$ cat config.mk
export PLATFORM = asap7
export DESIGN_NAME = ssd1306_vga_scan
export DESIGN_NICKNAME = d
export VERILOG_FILES = /design/src/rtl/ssd1306_vga_scan.sv
export SDC_FILE = /design/constraint.sdc
export NUM_CORES = 1
export LEC_CHECK = 0
export BUFFER_PORTS_ARGS = -buffer_cell BUFx2_ASAP7_75t_R
export CELL_PAD_IN_SITES_DETAIL_PLACEMENT = 1
export CELL_PAD_IN_SITES_GLOBAL_PLACEMENT = 2
export CORE_MARGIN = 0.75
export CORE_UTILIZATION = 36
export CORNER = WC
export DETAILED_ROUTE_END_ITERATION = 7
export GPL_TIMING_DRIVEN = 1
export PLACE_DENSITY = 0.78
export SYNTH_ARGS = -nofsm -noshare
export SYNTH_HDL_FRONTEND = slang
export SYNTH_SLANG_ARGS = --single-unit
$ cat constraint.sdc
# times in ps, capacitances in fF
create_clock -name clk_100m -period 390 [get_ports clk_100m]
set_input_delay 19.5 -clock clk_100m [delete_from_list [all_inputs] [get_ports clk_100m]]
set_output_delay 19.5 -clock clk_100m [all_outputs]
set_load 1 [all_outputs]
$ cat src/rtl/ssd1306_vga_scan.sv
// ssd1306_vga_scan: scans a 128x64 SSD1306 page-organised framebuffer out as
// 640x480@60 VGA timing. Each OLED pixel becomes a 4x4 block and the 512x256
// image is centred in the raster. A two-stage pipeline on ce_pix fetches the
// framebuffer byte in stage 0 and resolves the pixel in stage 1.
`timescale 1ns/1ps

module ssd1306_vga_scan #(
    parameter int H_ACTIVE = 640,
    parameter int H_FP     = 16,
    parameter int H_SYNC   = 96,
    parameter int H_BP     = 48,
    parameter int V_ACTIVE = 480,
    parameter int V_FP     = 10,
    parameter int V_SYNC   = 2,
    parameter int V_BP     = 33,
    parameter int H_OFS    = 64,
    parameter int V_OFS    = 112
) (
    input  logic       clk_100m,
    input  logic       reset,
    input  logic       ce_pix,
    input  logic       display_on,
    input  logic       invert,
    output logic [9:0] fb_addr,
    input  logic [7:0] fb_data,
    output logic       hsync,
    output logic       vsync,
    output logic       hblank,
    output logic       vblank,
    output logic       pixelValue,
    output logic       frame_start
);

    localparam int H_TOTAL  = H_ACTIVE + H_FP + H_SYNC + H_BP;
    localparam int V_TOTAL  = V_ACTIVE + V_FP + V_SYNC + V_BP;
    localparam int HS_START = H_ACTIVE + H_FP;
    localparam int HS_END   = HS_START + H_SYNC;
    localparam int VS_START = V_ACTIVE + V_FP;
    localparam int VS_END   = VS_START + V_SYNC;
    localparam int WIN_W    = 512;
    localparam int WIN_H    = 256;

    logic [9:0] h_cnt;
    logic [9:0] v_cnt;
    logic       h_last;
    logic       v_last;

    // Raster-position terms decoded from the live counters
    logic       in_win;
    logic [6:0] col;
    logic [5:0] row;
    logic       hs_term;
    logic       vs_term;
    logic       hb_term;
    logic       vb_term;
    logic       frame_term;

    // Stage-0 copies, aligned with fb_addr
    logic       win_p0;
    logic [2:0] row_p0;
    logic       hsync_p0;
    logic       vsync_p0;
    logic       hblank_p0;
    logic       vblank_p0;
    logic       frame_p0;

    assign h_last = (h_cnt == 10'(H_TOTAL - 1));
    assign v_last = (v_cnt == 10'(V_TOTAL - 1));

    // Counters advance one pixel per ce_pix; the line counter steps on line wrap
    always_ff @(posedge clk_100m or posedge reset) begin
        if (reset) begin
            h_cnt <= '0;
            v_cnt <= '0;
        end else if (ce_pix) begin
            if (h_last) begin
                h_cnt <= '0;
                v_cnt <= v_last ? 10'd0 : v_cnt + 10'd1;
            end else begin
                h_cnt <= h_cnt + 10'd1;
            end
        end
    end

    // Window, sync and blank decode for the pixel the counters currently present
    always_comb begin
        in_win     = (h_cnt >= 10'(H_OFS)) && (h_cnt < 10'(H_OFS + WIN_W)) &&
                     (v_cnt >= 10'(V_OFS)) && (v_cnt < 10'(V_OFS + WIN_H));
        col        = 7'((h_cnt - 10'(H_OFS)) >> 2);
        row        = 6'((v_cnt - 10'(V_OFS)) >> 2);
        hs_term    = (h_cnt >= 10'(HS_START)) && (h_cnt < 10'(HS_END));
        vs_term    = (v_cnt >= 10'(VS_START)) && (v_cnt < 10'(VS_END));
        hb_term    = (h_cnt >= 10'(H_ACTIVE));
        vb_term    = (v_cnt >= 10'(V_ACTIVE));
        frame_term = (h_cnt == 10'd0) && (v_cnt == 10'd0);
    end

    // ---- stage 0: issue the framebuffer read and capture the timing terms ----
    // Blank copies idle high so the outputs keep their reset values until the
    // first real pixel reaches stage 1; fb_addr holds outside the window.
    always_ff @(posedge clk_100m or posedge reset) begin
        if (reset) begin
            fb_addr   <= '0;
            win_p0    <= 1'b0;
            row_p0    <= '0;
            hsync_p0  <= 1'b0;
            vsync_p0  <= 1'b0;
            hblank_p0 <= 1'b1;
            vblank_p0 <= 1'b1;
            frame_p0  <= 1'b0;
        end else if (ce_pix) begin
            if (in_win) begin
                fb_addr <= {row[5:3], col};
            end
            win_p0    <= in_win;
            row_p0    <= row[2:0];
            hsync_p0  <= hs_term;
            vsync_p0  <= vs_term;
            hblank_p0 <= hb_term;
            vblank_p0 <= vb_term;
            frame_p0  <= frame_term;
        end
    end

    // ---- stage 1: select the bit for this line of the page and register outputs ----
    // Bit 0 of a byte is the top line of its page; the border stays black.
    always_ff @(posedge clk_100m or posedge reset) begin
        if (reset) begin
            hsync      <= 1'b0;
            vsync      <= 1'b0;
            hblank     <= 1'b1;
            vblank     <= 1'b1;
            pixelValue <= 1'b0;
        end else if (ce_pix) begin
            hsync      <= hsync_p0;
            vsync      <= vsync_p0;
            hblank     <= hblank_p0;
            vblank     <= vblank_p0;
            pixelValue <= win_p0 & display_on & (fb_data[row_p0] ^ invert);
        end
    end

    // frame_start is a single clk_100m strobe on the ce_pix that outputs pixel (0,0)
    always_ff @(posedge clk_100m or posedge reset) begin
        if (reset) begin
            frame_start <= 1'b0;
        end else begin
            frame_start <= ce_pix & frame_p0;
        end
    end

endmodule

; Word-level counts from Yosys, hierarchy flattened
; Cells that the tools add are included.
[totals]
reg_bits = 45
in_bits = 13
wordCells = 51
output_inout_bits = 16
[op_classes]
add_sub_neg = 4
order_cmp = 11
n_bitwise = 4
reduce_logical = 10
muxes = 4
eq_ne = 2
[ops]
columns = cell, n
row1 = $add A10 B1 Y10 const B, 2
row2 = $eq A10 B10 Y1 const B, 2
row3 = $ge A10 B10 Y1 const B, 2
row4 = $ge A10 B7 Y1 const B, 2
row5 = $ge A10 B9 Y1 const B, 2
row6 = $logic_not A10 Y1, 2
row7 = $lt A10 B10 Y1 const B, 2
row8 = $lt A10 B9 Y1 const B, 2
row9 = $mux W10, 2
row10 = $sub A9 B7 Y9 const B, 1
row11 = $sub A8 B7 Y8 const B, 1
row12 = $logic_and A1 B1 Y1, 6
row13 = $lt A3 B4 Y1 const B, 1
row14 = $reduce_and A2 Y1, 2
row15 = $and A1 B1 Y1, 3
row16 = $bmux W1 S3, 1
row17 = $mux W1, 1
row18 = $xor A1 B1 Y1, 1

; Logic depth before layout (Yosys ltp)
; Gate-level depths: netlist (run 1).
[depth]
word_depth = 5
ltp_mapped = 7
mapped_depth_nobuf = 5

; Worst setup path before layout (run 1)
; No wires, ideal clock.
[synth_timing]
path_kind = reg2reg
startpoint = reg h_cnt[0]
endpoint = reg v_cnt[7]
synth_period_minus_slack_ps = 436.6
t_arrival_ps = 402.3
setup_time_ps = 34.4
required_ps = 355.6
path_stages_with_launch = 6
n_path_buf = 1
path_slack_ps = -46.6
path_cell_list = DFFASRHQNx1 OR5x1 BUFx6f OR3x1 OR4x1 XOR2x2
[synth_between]
elab_chain_len = 2
[synth_rtl]
columns = element, line_no
row1 = "start, declared", 43  ; logic [9:0] h_cnt;
row2 = "start signal, assigned", 80  ; h_cnt <= h_cnt + 10'd1;
row3 = $eq A10 B10 Y1, 67  ; assign h_last = (h_cnt == 10'(H_TOTAL - 1));
row4 = $reduce_and A2 Y1 (no line), -
row5 = "end signal, assigned", 78  ; v_cnt <= v_last ? 10'd0 : v_cnt + 10'd1;
row6 = "end, declared", 44  ; logic [9:0] v_cnt;
; Every way passes these cells.
; A chain may end at the register's enable or synchronous reset.

; Worst setup path in the final report (run 1)
[layout_timing]
startpoint = reg h_cnt[7]
endpoint = reg v_cnt[7]
; Same word-level chain as after synthesis.

==> impl_metrics.xml, run 1 <==
<?xml version="1.0" encoding="UTF-8"?>
<metrics>
  <group name="cells_and_area">
    <metric name="area_growth_syn_to_layout" unit="%">26.7</metric>
    <metric name="finish.net_count" unit="">370</metric>
    <metric name="antenna-diode-count" unit="">0</metric>
    <metric name="post-route-util" unit="%">46.6</metric>
    <metric name="register_area" unit="um^2">17.1</metric>
    <metric name="multiInputGateArea" unit="um^2">15.0</metric>
    <metric name="final_layout_size_suffix_gt1_share" unit="%">38.4</metric>
    <metric name="final.fill_count" unit="">662</metric>
  </group>
  <group name="routing">
    <metric name="post_drt_wl_per_cell" unit="um">1.55</metric>
    <metric name="detailedRoute.firstIterationViolations" unit="">99</metric>
    <metric name="vias" unit="">2525</metric>
    <metric name="first_pass_iters" unit="">3</metric>
    <metric name="drt_wl_total" unit="um">665</metric>
    <metric name="drc_errors_left" unit="">0</metric>
    <metric name="route.detailed.vias_per_inst" unit="">5.89</metric>
    <metric name="drt.antenna.violating_nets" unit="">0</metric>
  </group>
  <group name="die">
    <metric name="pin_count" unit="">29</metric>
    <metric name="die_height" unit="um">11.4</metric>
    <metric name="die_area" unit="um^2">129</metric>
    <metric name="die_width" unit="um">11.4</metric>
    <metric name="core" unit="um^2">95.5</metric>
    <metric name="std_cell_rows" unit="">36</metric>
    <metric name="floorplan.initialDensity" unit="%">36.7</metric>
  </group>
  <group name="clock_tree">
    <metric name="htree_num_levels" unit="">2</metric>
    <metric name="clock_network_latency_to_the_later_pin_of_the_worst_skew_pair" unit="ps">83</metric>
    <metric name="numClockSinks" unit="">45</metric>
    <metric name="clock_tree.root_cell" unit="">BUFx2_ASAP7_75t_R</metric>
    <metric name="tritoncts" unit="">done</metric>
    <metric name="cts.clk_slew.worst_paths" unit="ps">64</metric>
    <metric name="inserted_clock_buffers" unit="">5</metric>
    <metric name="ctsLongestPathBuffers" unit="">2</metric>
  </group>
  <group name="run_status">
    <metric name="violations" unit="">setup timing</metric>
    <metric name="outcome" unit="">complete, but fails checks</metric>
  </group>
  <group name="global_routing">
    <metric name="number_of_global_route_vias_before_repair" unit="">2431</metric>
    <metric name="grt_util_all_layers" unit="%">6.80</metric>
    <metric name="grt_start_max_net_pins" unit="">24</metric>
    <metric name="global_route.usage.m4" unit="%">1.85</metric>
    <metric name="groute.layer.m2.usage" unit="%">15.0</metric>
    <metric name="globalRoute.busiestLayer" unit="">M2</metric>
    <metric name="globalRoutem3Util" unit="%">14.6</metric>
    <metric name="grt-ovfl-total" unit="">0</metric>
    <metric name="first_pass_grt_wire_length" unit="um">1100</metric>
  </group>
  <group name="worst_setup_path">
    <metric name="critPathMaxFanout" unit="">5</metric>
    <metric name="critical_path.cell_chain" unit="">INVx2 -&gt; OR5x1 -&gt; OR3x1 -&gt; OR4x1 -&gt; XOR2x2</metric>
    <metric name="worst-setup-path-type" unit="">flip-flop to flip-flop</metric>
    <metric name="critical_path.max_stage_delay" unit="ps">107</metric>
    <metric name="critical_path_arrival" unit="ps">462</metric>
    <metric name="timing.critical_path.from_type" unit="">flip-flop</metric>
    <metric name="worst_path_max_delay_cell" unit="">DFFASRHQNx1_ASAP7_75t_R</metric>
    <metric name="critPathRequiredTime" unit="ps">447</metric>
    <metric name="critical_path.endpoint_type" unit="">flip-flop</metric>
  </group>
  <group name="logic_synthesis">
    <metric name="ys_seq_elements" unit="">45</metric>
    <metric name="mean_syn_cell_area" unit="um^2">0.144</metric>
    <metric name="synth_top_flop_cell" unit="">DFFASRHQNx1_ASAP7_75t_R</metric>
    <metric name="unique_cell_type_count_in_the_yosys_netlist" unit="">29</metric>
    <metric name="fraction_of_synthesis_flops_using_an_asynchronous_set_or_reset_pin" unit="%">100</metric>
    <metric name="yosys.area.top_type_share" unit="%">48.6</metric>
    <metric name="mappedNetlistArea" unit="um^2">35.1</metric>
    <metric name="postSynthCellCount" unit="">243</metric>
    <metric name="post_synth_main_area_contributors" unit="">DFFASRHQNx1_ASAP7_75t_R, NAND2x1_ASAP7_75t_R, INVx1_ASAP7_75t_R, OA21x2_ASAP7_75t_R, XNOR2x2_ASAP7_75t_R</metric>
    <metric name="yosys_warnings" unit="">1</metric>
    <metric name="synth-seq-area-share" unit="%">48.6</metric>
    <metric name="synth_area_leader_cell" unit="">DFFASRHQNx1_ASAP7_75t_R</metric>
  </group>
  <group name="pwr">
    <metric name="power_leakage" unit="nW">446</metric>
    <metric name="p_seq_share" unit="%">40.4</metric>
    <metric name="total_power" unit="mW">0.275</metric>
    <metric name="p_per_area" unit="nW/um^2">6180</metric>
    <metric name="clock_power_share" unit="%">19.6</metric>
    <metric name="proportion_of_total_power_due_to_net_switching" unit="%">34.4</metric>
    <metric name="share_comb_of_total_power" unit="%">40.0</metric>
    <metric name="switching_power" unit="mW">0.0947</metric>
    <metric name="worst_vdd_drop" unit="mV">2.83</metric>
    <metric name="intPower" unit="mW">0.180</metric>
  </group>
  <group name="sta">
    <metric name="setup_viol_count_final" unit="">5</metric>
    <metric name="finalMaxSlewViolations" unit="">0</metric>
    <metric name="hold_ws" unit="ps">3.16</metric>
    <metric name="postLayoutSetupSlackWorst" unit="ps">-14.8</metric>
    <metric name="period_share" unit="%">104</metric>
    <metric name="min_period" unit="ps">405</metric>
    <metric name="skew" unit="ps">8.12</metric>
    <metric name="worst_pin_slew" unit="ps">146</metric>
    <metric name="hold_viol_final" unit="">0</metric>
    <metric name="maxSlewHeadroom" unit="%">54.4</metric>
    <metric name="max_freq" unit="MHz">2470</metric>
    <metric name="unrepaired_setup_endpoints_after_global_routing" unit="">yes</metric>
  </group>
  <group name="run">
    <metric name="maxCapViolCount" unit="">0</metric>
  </group>
  <group name="placed_design">
    <metric name="post-dp-hpwl" unit="um">523</metric>
    <metric name="dp_worst_setup_slack" unit="ps">-4.70</metric>
    <metric name="port-buffer-count" unit="">28</metric>
    <metric name="finalWeightedCongestion" unit="">0.534</metric>
  </group>
  <group name="hold_path">
    <metric name="hp-class" unit="">primary input to flip-flop</metric>
  </group>
</metrics>
[path summary, 6_finish.rpt]
| check | start | end | slack [ps] | cells past startpoint |
|---|---|---|---|---|
| worst min register to register | hsync_p0 | hsync_p0 | 82 | 1 |
| worst max register to register | h_cnt[7] | v_cnt[7] | -15 | 5 |
| worst min-delay path | ce_pix | vblank_p0 | 3 | 4 |
| max in group asynchronous | reset | v_cnt[6] | 251 | 5 |
| worst max-delay path | h_cnt[7] | v_cnt[7] | -15 | 5 |
| min in group asynchronous | reset | fb_addr[1] | 6 | 4 |
[per-stage QoR]
stage | instances | instance area (um^2) | TNS (ps)
after floorplan | 287 | 37.2 | -93.7
after global placement | 412 | 43.0 | -5.06
after detailed placement | 412 | 43.0 | -10.0
after CTS | 428 | 44.4 | -50.3
after global routing | 429 | 44.5 | -166
final | 429 | 44.5 | -48.5
[area by class of cell]
cell class	count	share of cell area, %
tie	45	4.43
clock inverter	1	0.164
clock buffer	6	1.28
inverter	41	4.16
tap	72	4.72
timing repair buffer	77	13.1
sequential	45	38.4
multi-input combinational	142	33.7
[Yosys cell counts, types with 2 or more instances]
library cell and instances:
DFFASRHQNx1_ASAP7_75t_R 45, INVx1_ASAP7_75t_R 40, NAND2x1_ASAP7_75t_R 21, OA21x2_ASAP7_75t_R 17, AND4x1_ASAP7_75t_R 10, OR3x1_ASAP7_75t_R 10, AND2x2_ASAP7_75t_R 9, AO21x1_ASAP7_75t_R 9
BUFx2_ASAP7_75t_R 9, NOR2x1_ASAP7_75t_R 9, OAI21x1_ASAP7_75t_R 9, XNOR2x2_ASAP7_75t_R 9, AND3x1_ASAP7_75t_R 8, OR4x1_ASAP7_75t_R 7, XOR2x2_ASAP7_75t_R 6, OA211x2_ASAP7_75t_R 5
BUFx3_ASAP7_75t_R 3, OR5x1_ASAP7_75t_R 3, AO221x1_ASAP7_75t_R 2, OAI22x1_ASAP7_75t_R 2, OR2x2_ASAP7_75t_R 2
[repair_timing]
item	in CTS	in global routing
cloned	1	0
gates resized for setup	3	0
setup buffers	4	1
setup endpoints to repair	12	18
hold endpoints to repair	18	0
pin swaps	3	1
hold buffers	4	0
[power by group through the flow]
stage	Sequential [mW]	Clock (mW)	Combinational (mW)
floorplan	0.118	0	0.0755
CTS	0.111	0.0549	0.109
global placement	0.114	0	0.104
finish	0.111	0.0538	0.110
detailed placement	0.114	0	0.106
global route	0.113	0.0578	0.117
[logic make-up (layout without fill, tap and decap cells)]
family	Yosys count	after routing	synth area share (%)
other	1	45	0.125
XOR/XNOR	15	15	6.86
AND/OR/NAND/NOR	79	79	20.6
flip-flops	45	45	48.6
AO/OA/AOI/OAI	48	48	15.2
buffers and inverters	55	125	8.56
[cells in the final DEF (no fill, tap or decap)]
master                    n
AO21x1_ASAP7_75t_R        9
OA21x2_ASAP7_75t_R       17
AND3x1_ASAP7_75t_R        7
XOR2x2_ASAP7_75t_R        6
AND3x2_ASAP7_75t_R        1
BUFx2_ASAP7_75t_R        74
BUFx6f_ASAP7_75t_R        2
BUFx3_ASAP7_75t_R         6
INVx3_ASAP7_75t_R         2
AOI22x1_ASAP7_75t_R       1
BUFx10_ASAP7_75t_R        1
AOI21x1_ASAP7_75t_R       1
OA211x2_ASAP7_75t_R       5
AND4x1_ASAP7_75t_R       10
XNOR2x2_ASAP7_75t_R       9
DFFASRHQNx1_ASAP7_75t_R  45
AO221x1_ASAP7_75t_R       2
OR5x1_ASAP7_75t_R         3
AO32x1_ASAP7_75t_R        1
OAI21x1_ASAP7_75t_R       9
OR2x2_ASAP7_75t_R         2
INVx2_ASAP7_75t_R         2
OA31x2_ASAP7_75t_R        1
NOR2x1_ASAP7_75t_R        9
OR4x1_ASAP7_75t_R         7
NAND2x1_ASAP7_75t_R      21
INVx1_ASAP7_75t_R        38
OAI22x1_ASAP7_75t_R       2
AND2x2_ASAP7_75t_R        9
TIEHIx1_ASAP7_75t_R      45
OR3x1_ASAP7_75t_R        10
[registers in the layout (all words and copies together), names as in the netlist]
signal and flops:
frame_p0 1, vblank_p0 1, vblank 1, v_cnt 10
frame_start 1, vsync_p0 1, win_p0 1, hsync_p0 1
vsync 1, pixelValue 1, fb_addr 10, hblank_p0 1
hblank 1, hsync 1, row_p0 3, h_cnt 10
[worst max-delay path: cells and delay by family, from the launching register on]
family | cells | cell delay (ps)
and+or+nand+nor | 3 | 204
DFF | 1 | 107
xor gates and xnor gates | 1 | 51
buffers and inverters | 1 | 17
[routing by layer]
metal | part of all wire [%] | vias up | routed length (um)
M1 | - | 978 | -
M7 | 0 | - | 0
M6 | 0 | 0 | 0
M4 | 8.1 | 21 | 54
M3 | 52 | 110 | 345
M2 | 38 | 1416 | 251
M5 | 2.1 | 0 | 14
Note: power is estimated with default switching activity, not from simulation.
==> run 2, diff against run 1 <==
--- a/config.mk
+++ b/config.mk
@@ -8,6 +8,7 @@
 export BUFFER_PORTS_ARGS = -buffer_cell BUFx2_ASAP7_75t_R
 export CELL_PAD_IN_SITES_DETAIL_PLACEMENT = 1
 export CELL_PAD_IN_SITES_GLOBAL_PLACEMENT = 2
+export CORE_ASPECT_RATIO = 1.25
 export CORE_MARGIN = 0.75
 export CORE_UTILIZATION = 36
 export CORNER = WC
==> run 2 against run 1 <==
Compared with the run above: the flow still finishes with violations (setup timing); clock skew down 1.4 ps; global-route usage increased by 0.24 points; worst hold slack improved by 2.2 ps; count of clock-buffer cells in the layout is the same; clock power increased by 19%; register-to-register slack improved by 3 ps; critical path depth did not move; critical path type unchanged; largest cell class unchanged.
==> impl_metrics.xml, run 2 (same netlist as run 1, synthesis figures left out) <==
<?xml version="1.0" encoding="UTF-8"?>
<metrics>
  <group name="routing">
    <metric name="detailedRoute.firstIterationViolations" unit="">28</metric>
    <metric name="m2Wirelength" unit="um">265</metric>
    <metric name="route.detailed.vias_per_inst" unit="">5.77</metric>
    <metric name="routed-wl-m4" unit="um">28</metric>
    <metric name="drt.antenna.violating_nets" unit="">0</metric>
    <metric name="m3RoutedLength" unit="um">370</metric>
    <metric name="vias" unit="">2510</metric>
    <metric name="post_drt_wl_per_cell" unit="um">1.57</metric>
    <metric name="drc_errors_left" unit="">0</metric>
    <metric name="first_pass_iters" unit="">4</metric>
    <metric name="drt_wl_total" unit="um">683</metric>
  </group>
  <group name="worst_setup_path">
    <metric name="critical_path.endpoint_type" unit="">flip-flop</metric>
    <metric name="critPathMaxFanout" unit="">5</metric>
    <metric name="crit_path_start" unit="">h_cnt[6]</metric>
    <metric name="critPathRequiredTime" unit="ps">447</metric>
    <metric name="rr_startpoint" unit="">h_cnt[6]</metric>
    <metric name="worstRegToRegCells" unit="">5</metric>
    <metric name="worst-setup-path-type" unit="">flip-flop to flip-flop</metric>
    <metric name="timing.critical_path.from_type" unit="">flip-flop</metric>
    <metric name="critical_path_arrival" unit="ps">459</metric>
  </group>
  <group name="pwr">
    <metric name="total_power" unit="mW">0.284</metric>
    <metric name="worst_vdd_drop" unit="mV">2.30</metric>
    <metric name="p_per_area" unit="nW/um^2">6290</metric>
    <metric name="power_leakage" unit="nW">464</metric>
  </group>
  <group name="hold_path">
    <metric name="hp-class" unit="">primary input to flip-flop</metric>
    <metric name="number_of_cells_on_the_worst_hold_path" unit="">4</metric>
    <metric name="holdCritStartpoint" unit="">invert</metric>
  </group>
  <group name="placed_design">
    <metric name="dp_worst_setup_slack" unit="ps">-7.05</metric>
    <metric name="port-buffer-count" unit="">28</metric>
    <metric name="dp_cells" unit="">418</metric>
    <metric name="dpl_cell_area" unit="um^2">43.2</metric>
    <metric name="finalWeightedCongestion" unit="">0.536</metric>
    <metric name="post-dp-hpwl" unit="um">509</metric>
  </group>
  <group name="cells_and_area">
    <metric name="finish.net_count" unit="">367</metric>
    <metric name="largest_registers_ranked_by_flip_flop_count" unit="">fb_addr: 10 flops, h_cnt: 10 flops, v_cnt: 10 flops</metric>
    <metric name="design_area" unit="um^2">45.2</metric>
    <metric name="post_layout_nonfiller_instances" unit="">435</metric>
    <metric name="most-common-layout-cells" unit="">BUFx2_ASAP7_75t_R, DFFASRHQNx1_ASAP7_75t_R, TIEHIx1_ASAP7_75t_R</metric>
    <metric name="antenna-diode-count" unit="">0</metric>
    <metric name="area_growth_syn_to_layout" unit="%">28.8</metric>
    <metric name="final_common_cell" unit="">BUFx2_ASAP7_75t_R</metric>
    <metric name="final.fill_count" unit="">671</metric>
    <metric name="final_layout_size_suffix_gt1_share" unit="%">38.6</metric>
    <metric name="post-route-util" unit="%">47.5</metric>
  </group>
  <group name="clock_tree">
    <metric name="clock_network_latency_to_the_later_pin_of_the_worst_skew_pair" unit="ps">84</metric>
    <metric name="cts.clk_slew.worst_paths" unit="ps">41</metric>
    <metric name="tritoncts" unit="">done</metric>
    <metric name="clock_tree.root_cell" unit="">BUFx4_ASAP7_75t_R</metric>
    <metric name="ctsLongestPathBuffers" unit="">2</metric>
    <metric name="htree_num_levels" unit="">2</metric>
    <metric name="numClockSinks" unit="">45</metric>
    <metric name="inserted_clock_buffers" unit="">5</metric>
  </group>
  <group name="die">
    <metric name="floorplan.initialDensity" unit="%">36.9</metric>
    <metric name="pin_count" unit="">29</metric>
    <metric name="core" unit="um^2">95.1</metric>
    <metric name="die_width" unit="um">10.3</metric>
    <metric name="die_area" unit="um^2">130</metric>
    <metric name="die_height" unit="um">12.5</metric>
    <metric name="std_cell_rows" unit="">40</metric>
  </group>
  <group name="sta">
    <metric name="max_freq" unit="MHz">2490</metric>
    <metric name="postLayoutSetupSlackWorst" unit="ps">-11.7</metric>
    <metric name="setup_viol_count_final" unit="">9</metric>
    <metric name="unrepaired_setup_endpoints_after_global_routing" unit="">yes</metric>
    <metric name="hold_ws" unit="ps">5.38</metric>
    <metric name="hold_viol_final" unit="">0</metric>
    <metric name="min_period" unit="ps">402</metric>
    <metric name="maxSlewHeadroom" unit="%">45.2</metric>
    <metric name="period_share" unit="%">103</metric>
    <metric name="worst_pin_slew" unit="ps">175</metric>
    <metric name="finalMaxSlewViolations" unit="">0</metric>
    <metric name="total_negative_setup_slacks" unit="ps">-53.7</metric>
    <metric name="skew" unit="ps">6.69</metric>
  </group>
  <group name="global_routing">
    <metric name="grt_start_max_net_pins" unit="">25</metric>
    <metric name="first_pass_grt_wire_length" unit="um">1160</metric>
    <metric name="grt_util_all_layers" unit="%">7.04</metric>
    <metric name="grt-ovfl-total" unit="">0</metric>
    <metric name="number_of_global_route_vias_before_repair" unit="">2495</metric>
  </group>
  <group name="run">
    <metric name="maxCapViolCount" unit="">0</metric>
  </group>
  <group name="run_status">
    <metric name="outcome" unit="">complete, but fails checks</metric>
    <metric name="violations" unit="">setup timing</metric>
  </group>
</metrics>
[run 2: area by class of cell]
type | instances | area, um^2 | area share [%]
Clock inverter | 2 | 0.146 | 0.323
Sequential cell | 45 | 17.1 | 37.7
Clock buffer | 6 | 0.714 | 1.58
Timing Repair Buffer | 74 | 5.90 | 13.1
Inverter | 41 | 1.85 | 4.10
Tap cell | 80 | 2.33 | 5.16
Tie cell | 45 | 1.97 | 4.35
Multi-Input combinational cell | 142 | 15.2 | 33.7
[run 2: repair_timing]
item                       in CTS  in global routing
setup buffers                   3                  2
setup endpoints to repair      10                 16
hold endpoints to repair       23                  0
resized for setup               5                  7
pin swaps                       5                  4
cloned                          2                  0
hold buffers                    3                  0
[run 2: path summary, 6_finish.rpt]
check	end	slack (ps)
setup / recovery	v_cnt[7]	-12
hold / removal	pixelValue	5
setup reg to reg	v_cnt[7]	-12
hold reg to reg	hsync_p0	85
max in group asynchronous	h_cnt[8]	229
min in group asynchronous	h_cnt[2]	21
[run 2: per-layer routing]
metal | vias up | global-route usage, % | part of all wire (%)
M1 | 973 | - | -
M2 | 1443 | 14.0 | 39
M3 | 76 | 16.1 | 54
M4 | 18 | 1.94 | 4.1
M5 | 0 | 2.03 | 2.6
M6 | 0 | 0 | 0
M7 | - | 0 | 0
[run 2: where the power goes]
part           switching, mW  internal, mW  total (mW)
sequential           0.00913         0.102       0.111
clock                 0.0359        0.0283      0.0642
combinational         0.0517        0.0568       0.109
total                 0.0967         0.187       0.284
[run 2: worst max-delay path, cell delays in order (launching register included)]
cell and delay, ps:
DFFASRHQNx1_ASAP7_75t_R 103, NAND2x1_ASAP7_75t_R 18, OR5x1_ASAP7_75t_R 77, OR3x1_ASAP7_75t_R 63, OR4x1_ASAP7_75t_R 61, XOR2x2_ASAP7_75t_R 51
==> run 3, diff against run 2 <==
--- a/config.mk
+++ b/config.mk
@@ -9,9 +9,9 @@
 export CELL_PAD_IN_SITES_DETAIL_PLACEMENT = 1
 export CELL_PAD_IN_SITES_GLOBAL_PLACEMENT = 2
 export CORE_ASPECT_RATIO = 1.25
-export CORE_MARGIN = 0.75
 export CORE_UTILIZATION = 36
 export CORNER = WC
+export CTS_BUF_LIST = BUFx16f_ASAP7_75t_R
 export DETAILED_ROUTE_END_ITERATION = 7
 export GPL_TIMING_DRIVEN = 1
 export PLACE_DENSITY = 0.78
==> run 3 against run 2 <==
Compared with the run above: final cell count fell by 0.92%; largest power group is now the clock network; the flow still finishes with violations (setup timing); power rose by 19%; clock skew fell by 3.1 ps; critical path type unchanged; wire length rose by 1.0%; combinational power barely moved; first-iteration DRC count rose by 86%; largest cell class unchanged; worst setup slack improved by 0.053 ps; clock power rose by 82%; highest routed layer unchanged; die area rose by 9.0%; sequential share of layout area fell by 0.31 points.
==> impl_metrics.xml, run 3 (same netlist as run 1, synthesis figures left out) <==
<?xml version="1.0" encoding="UTF-8"?>
<metrics>
  <group name="run_status">
    <metric name="outcome" unit="">complete, but fails checks</metric>
    <metric name="violations" unit="">setup timing</metric>
  </group>
  <group name="die">
    <metric name="die_height" unit="um">13.0</metric>
    <metric name="std_cell_rows" unit="">40</metric>
    <metric name="die_width" unit="um">10.8</metric>
    <metric name="die_area" unit="um^2">141</metric>
    <metric name="core" unit="um^2">95.1</metric>
    <metric name="pin_count" unit="">29</metric>
    <metric name="floorplan.initialDensity" unit="%">36.9</metric>
  </group>
  <group name="routing">
    <metric name="post_drt_wl_per_cell" unit="um">1.60</metric>
    <metric name="route.detailed.vias_per_inst" unit="">5.66</metric>
    <metric name="vias" unit="">2439</metric>
    <metric name="m3RoutedLength" unit="um">374</metric>
    <metric name="detailedRoute.firstIterationViolations" unit="">52</metric>
    <metric name="first_pass_iters" unit="">4</metric>
    <metric name="drc_errors_left" unit="">0</metric>
    <metric name="routed-wl-m4" unit="um">34</metric>
    <metric name="m2Wirelength" unit="um">261</metric>
    <metric name="drt.antenna.violating_nets" unit="">0</metric>
    <metric name="topRoutingLayerUsed" unit="">M5</metric>
    <metric name="drt_wl_total" unit="um">690</metric>
  </group>
  <group name="clock_tree">
    <metric name="cts.clk_slew.worst_paths" unit="ps">17</metric>
    <metric name="htree_num_levels" unit="">2</metric>
    <metric name="numClockSinks" unit="">45</metric>
    <metric name="clock_network_latency_to_the_later_pin_of_the_worst_skew_pair" unit="ps">57</metric>
    <metric name="cts_hold_bufs" unit="">0</metric>
    <metric name="ctsLongestPathBuffers" unit="">2</metric>
    <metric name="clock_tree.root_cell" unit="">BUFx16f_ASAP7_75t_R</metric>
    <metric name="inserted_clock_buffers" unit="">5</metric>
    <metric name="tritoncts" unit="">done</metric>
  </group>
  <group name="placed_design">
    <metric name="post-dp-hpwl" unit="um">521</metric>
    <metric name="dp_worst_setup_slack" unit="ps">-12.2</metric>
    <metric name="finalWeightedCongestion" unit="">0.512</metric>
    <metric name="port-buffer-count" unit="">28</metric>
  </group>
  <group name="pwr">
    <metric name="power_leakage" unit="nW">472</metric>
    <metric name="p_seq_share" unit="%">33.4</metric>
    <metric name="worst_vdd_drop" unit="mV">2.82</metric>
    <metric name="intPower" unit="mW">0.234</metric>
    <metric name="proportion_of_total_power_due_to_net_switching" unit="%">31.0</metric>
    <metric name="clock_power_share" unit="%">34.6</metric>
    <metric name="share_comb_of_total_power" unit="%">32.0</metric>
    <metric name="switching_power" unit="mW">0.105</metric>
    <metric name="p_per_area" unit="nW/um^2">7440</metric>
  </group>
  <group name="sta">
    <metric name="hold_ws" unit="ps">13.4</metric>
    <metric name="skew" unit="ps">3.60</metric>
    <metric name="period_share" unit="%">103</metric>
    <metric name="finalMaxSlewViolations" unit="">0</metric>
    <metric name="min_period" unit="ps">402</metric>
    <metric name="max_freq" unit="MHz">2490</metric>
    <metric name="postLayoutSetupSlackWorst" unit="ps">-11.6</metric>
    <metric name="worst_pin_slew" unit="ps">200</metric>
    <metric name="setup_viol_count_final" unit="">5</metric>
    <metric name="maxSlewHeadroom" unit="%">37.6</metric>
    <metric name="hold_viol_final" unit="">0</metric>
    <metric name="unrepaired_setup_endpoints_after_global_routing" unit="">yes</metric>
  </group>
  <group name="worst_setup_path">
    <metric name="worstRegToRegCells" unit="">5</metric>
    <metric name="worst-setup-path-type" unit="">flip-flop to flip-flop</metric>
    <metric name="critPathMaxFanout" unit="">5</metric>
    <metric name="critPathRequiredTime" unit="ps">415</metric>
    <metric name="setup_slack_on_the_worst_flop_to_flop_path" unit="ps">-12</metric>
    <metric name="critical_path.endpoint_type" unit="">flip-flop</metric>
    <metric name="timing.critical_path.from_type" unit="">flip-flop</metric>
    <metric name="rr_startpoint" unit="">h_cnt[7]</metric>
    <metric name="worst_r2r_endpoint" unit="">v_cnt[7]</metric>
    <metric name="critical_path_arrival" unit="ps">427</metric>
  </group>
  <group name="global_routing">
    <metric name="grt-ovfl-total" unit="">0</metric>
    <metric name="grt_start_max_net_pins" unit="">30</metric>
    <metric name="first_pass_grt_wire_length" unit="um">1110</metric>
    <metric name="grt_util_all_layers" unit="%">6.18</metric>
    <metric name="number_of_global_route_vias_before_repair" unit="">2337</metric>
  </group>
  <group name="hold_path">
    <metric name="hp-class" unit="">primary input to asynchronous set/reset pin</metric>
  </group>
  <group name="cells_and_area">
    <metric name="finish.net_count" unit="">363</metric>
    <metric name="most-common-layout-cells" unit="">BUFx2_ASAP7_75t_R, DFFASRHQNx1_ASAP7_75t_R, TIEHIx1_ASAP7_75t_R</metric>
    <metric name="largest_registers_ranked_by_flip_flop_count" unit="">fb_addr: 10 flops, h_cnt: 10 flops, v_cnt: 10 flops</metric>
    <metric name="register_area" unit="um^2">17.1</metric>
    <metric name="multiInputGateArea" unit="um^2">15.0</metric>
    <metric name="final_layout_size_suffix_gt1_share" unit="%">37.3</metric>
    <metric name="area_growth_syn_to_layout" unit="%">29.9</metric>
    <metric name="antenna-diode-count" unit="">0</metric>
    <metric name="final_common_cell" unit="">BUFx2_ASAP7_75t_R</metric>
    <metric name="final.fill_count" unit="">653</metric>
  </group>
  <group name="run">
    <metric name="maxCapViolCount" unit="">0</metric>
  </group>
</metrics>
run 3: routing by layer:
metal	global-route usage (%)	up-vias
M1	-	965
M2	12.5	1388
M3	13.6	69
M4	1.78	17
M5	2.27	0
M6	0	0
M7	0	-
run 3: cell type report:
cell class	instances	area share (%)
sequential	45	37.4
multi-input combinational	142	32.9
timing repair buffer	70	12.0
tap	80	5.12
tie	45	4.32
inverter	41	4.06
clock buffer	5	3.52
clock inverter	3	0.608
run 3: repair_timing:
action | CTS | global route
gates cloned | 0 | 2
pin swaps | 2 | 5
setup endpoints to repair | 10 | 14
setup buffers | 2 | 1
resized for setup | 0 | 5
run 3: worst max-delay path: stages (launching register included):
cell and delay, ps:
DFFASRHQNx1_ASAP7_75t_R 97, INVx2_ASAP7_75t_R 18, OR5x1_ASAP7_75t_R 80, OR3x1_ASAP7_75t_R 63, OR4x1_ASAP7_75t_R 61, XOR2x2_ASAP7_75t_R 51
run 3: worst max path at each step:
stage / startpoint / endpoint / slack [ps] / cells after the start
after floorplan: h_cnt[1] / v_cnt[7] / -40 / 5
after global placement: h_cnt[7] / v_cnt[7] / -5 / 5
after detailed placement: h_cnt[7] / v_cnt[7] / -12 / 5
after CTS: h_cnt[6] / v_cnt[7] / -11 / 5
after global routing: h_cnt[7] / v_cnt[7] / -23 / 5
final: h_cnt[7] / v_cnt[7] / -12 / 5
run 3: through the flow:
stage	area, um^2	setup TNS, ps	std cells	utilization (%)	power (mW)
detailed placement	43.2	-29.9	418	45.4	0.221
floorplan	37.2	-93.7	287	-	0.194
global placement	43.2	-6.72	418	45.4	0.220
global route	45.6	-104	431	47.9	0.350
CTS	45.2	-29.7	428	47.6	0.340
finish	45.6	-31.9	431	47.9	0.339
run 3: power by group through the flow:
stage	Sequential (mW)	Clock, mW	Combinational (mW)
floorplan	0.118	0	0.0755
global placement	0.114	0	0.105
detailed placement	0.115	0	0.106
CTS	0.113	0.119	0.108
global route	0.114	0.122	0.114
finish	0.113	0.117	0.108
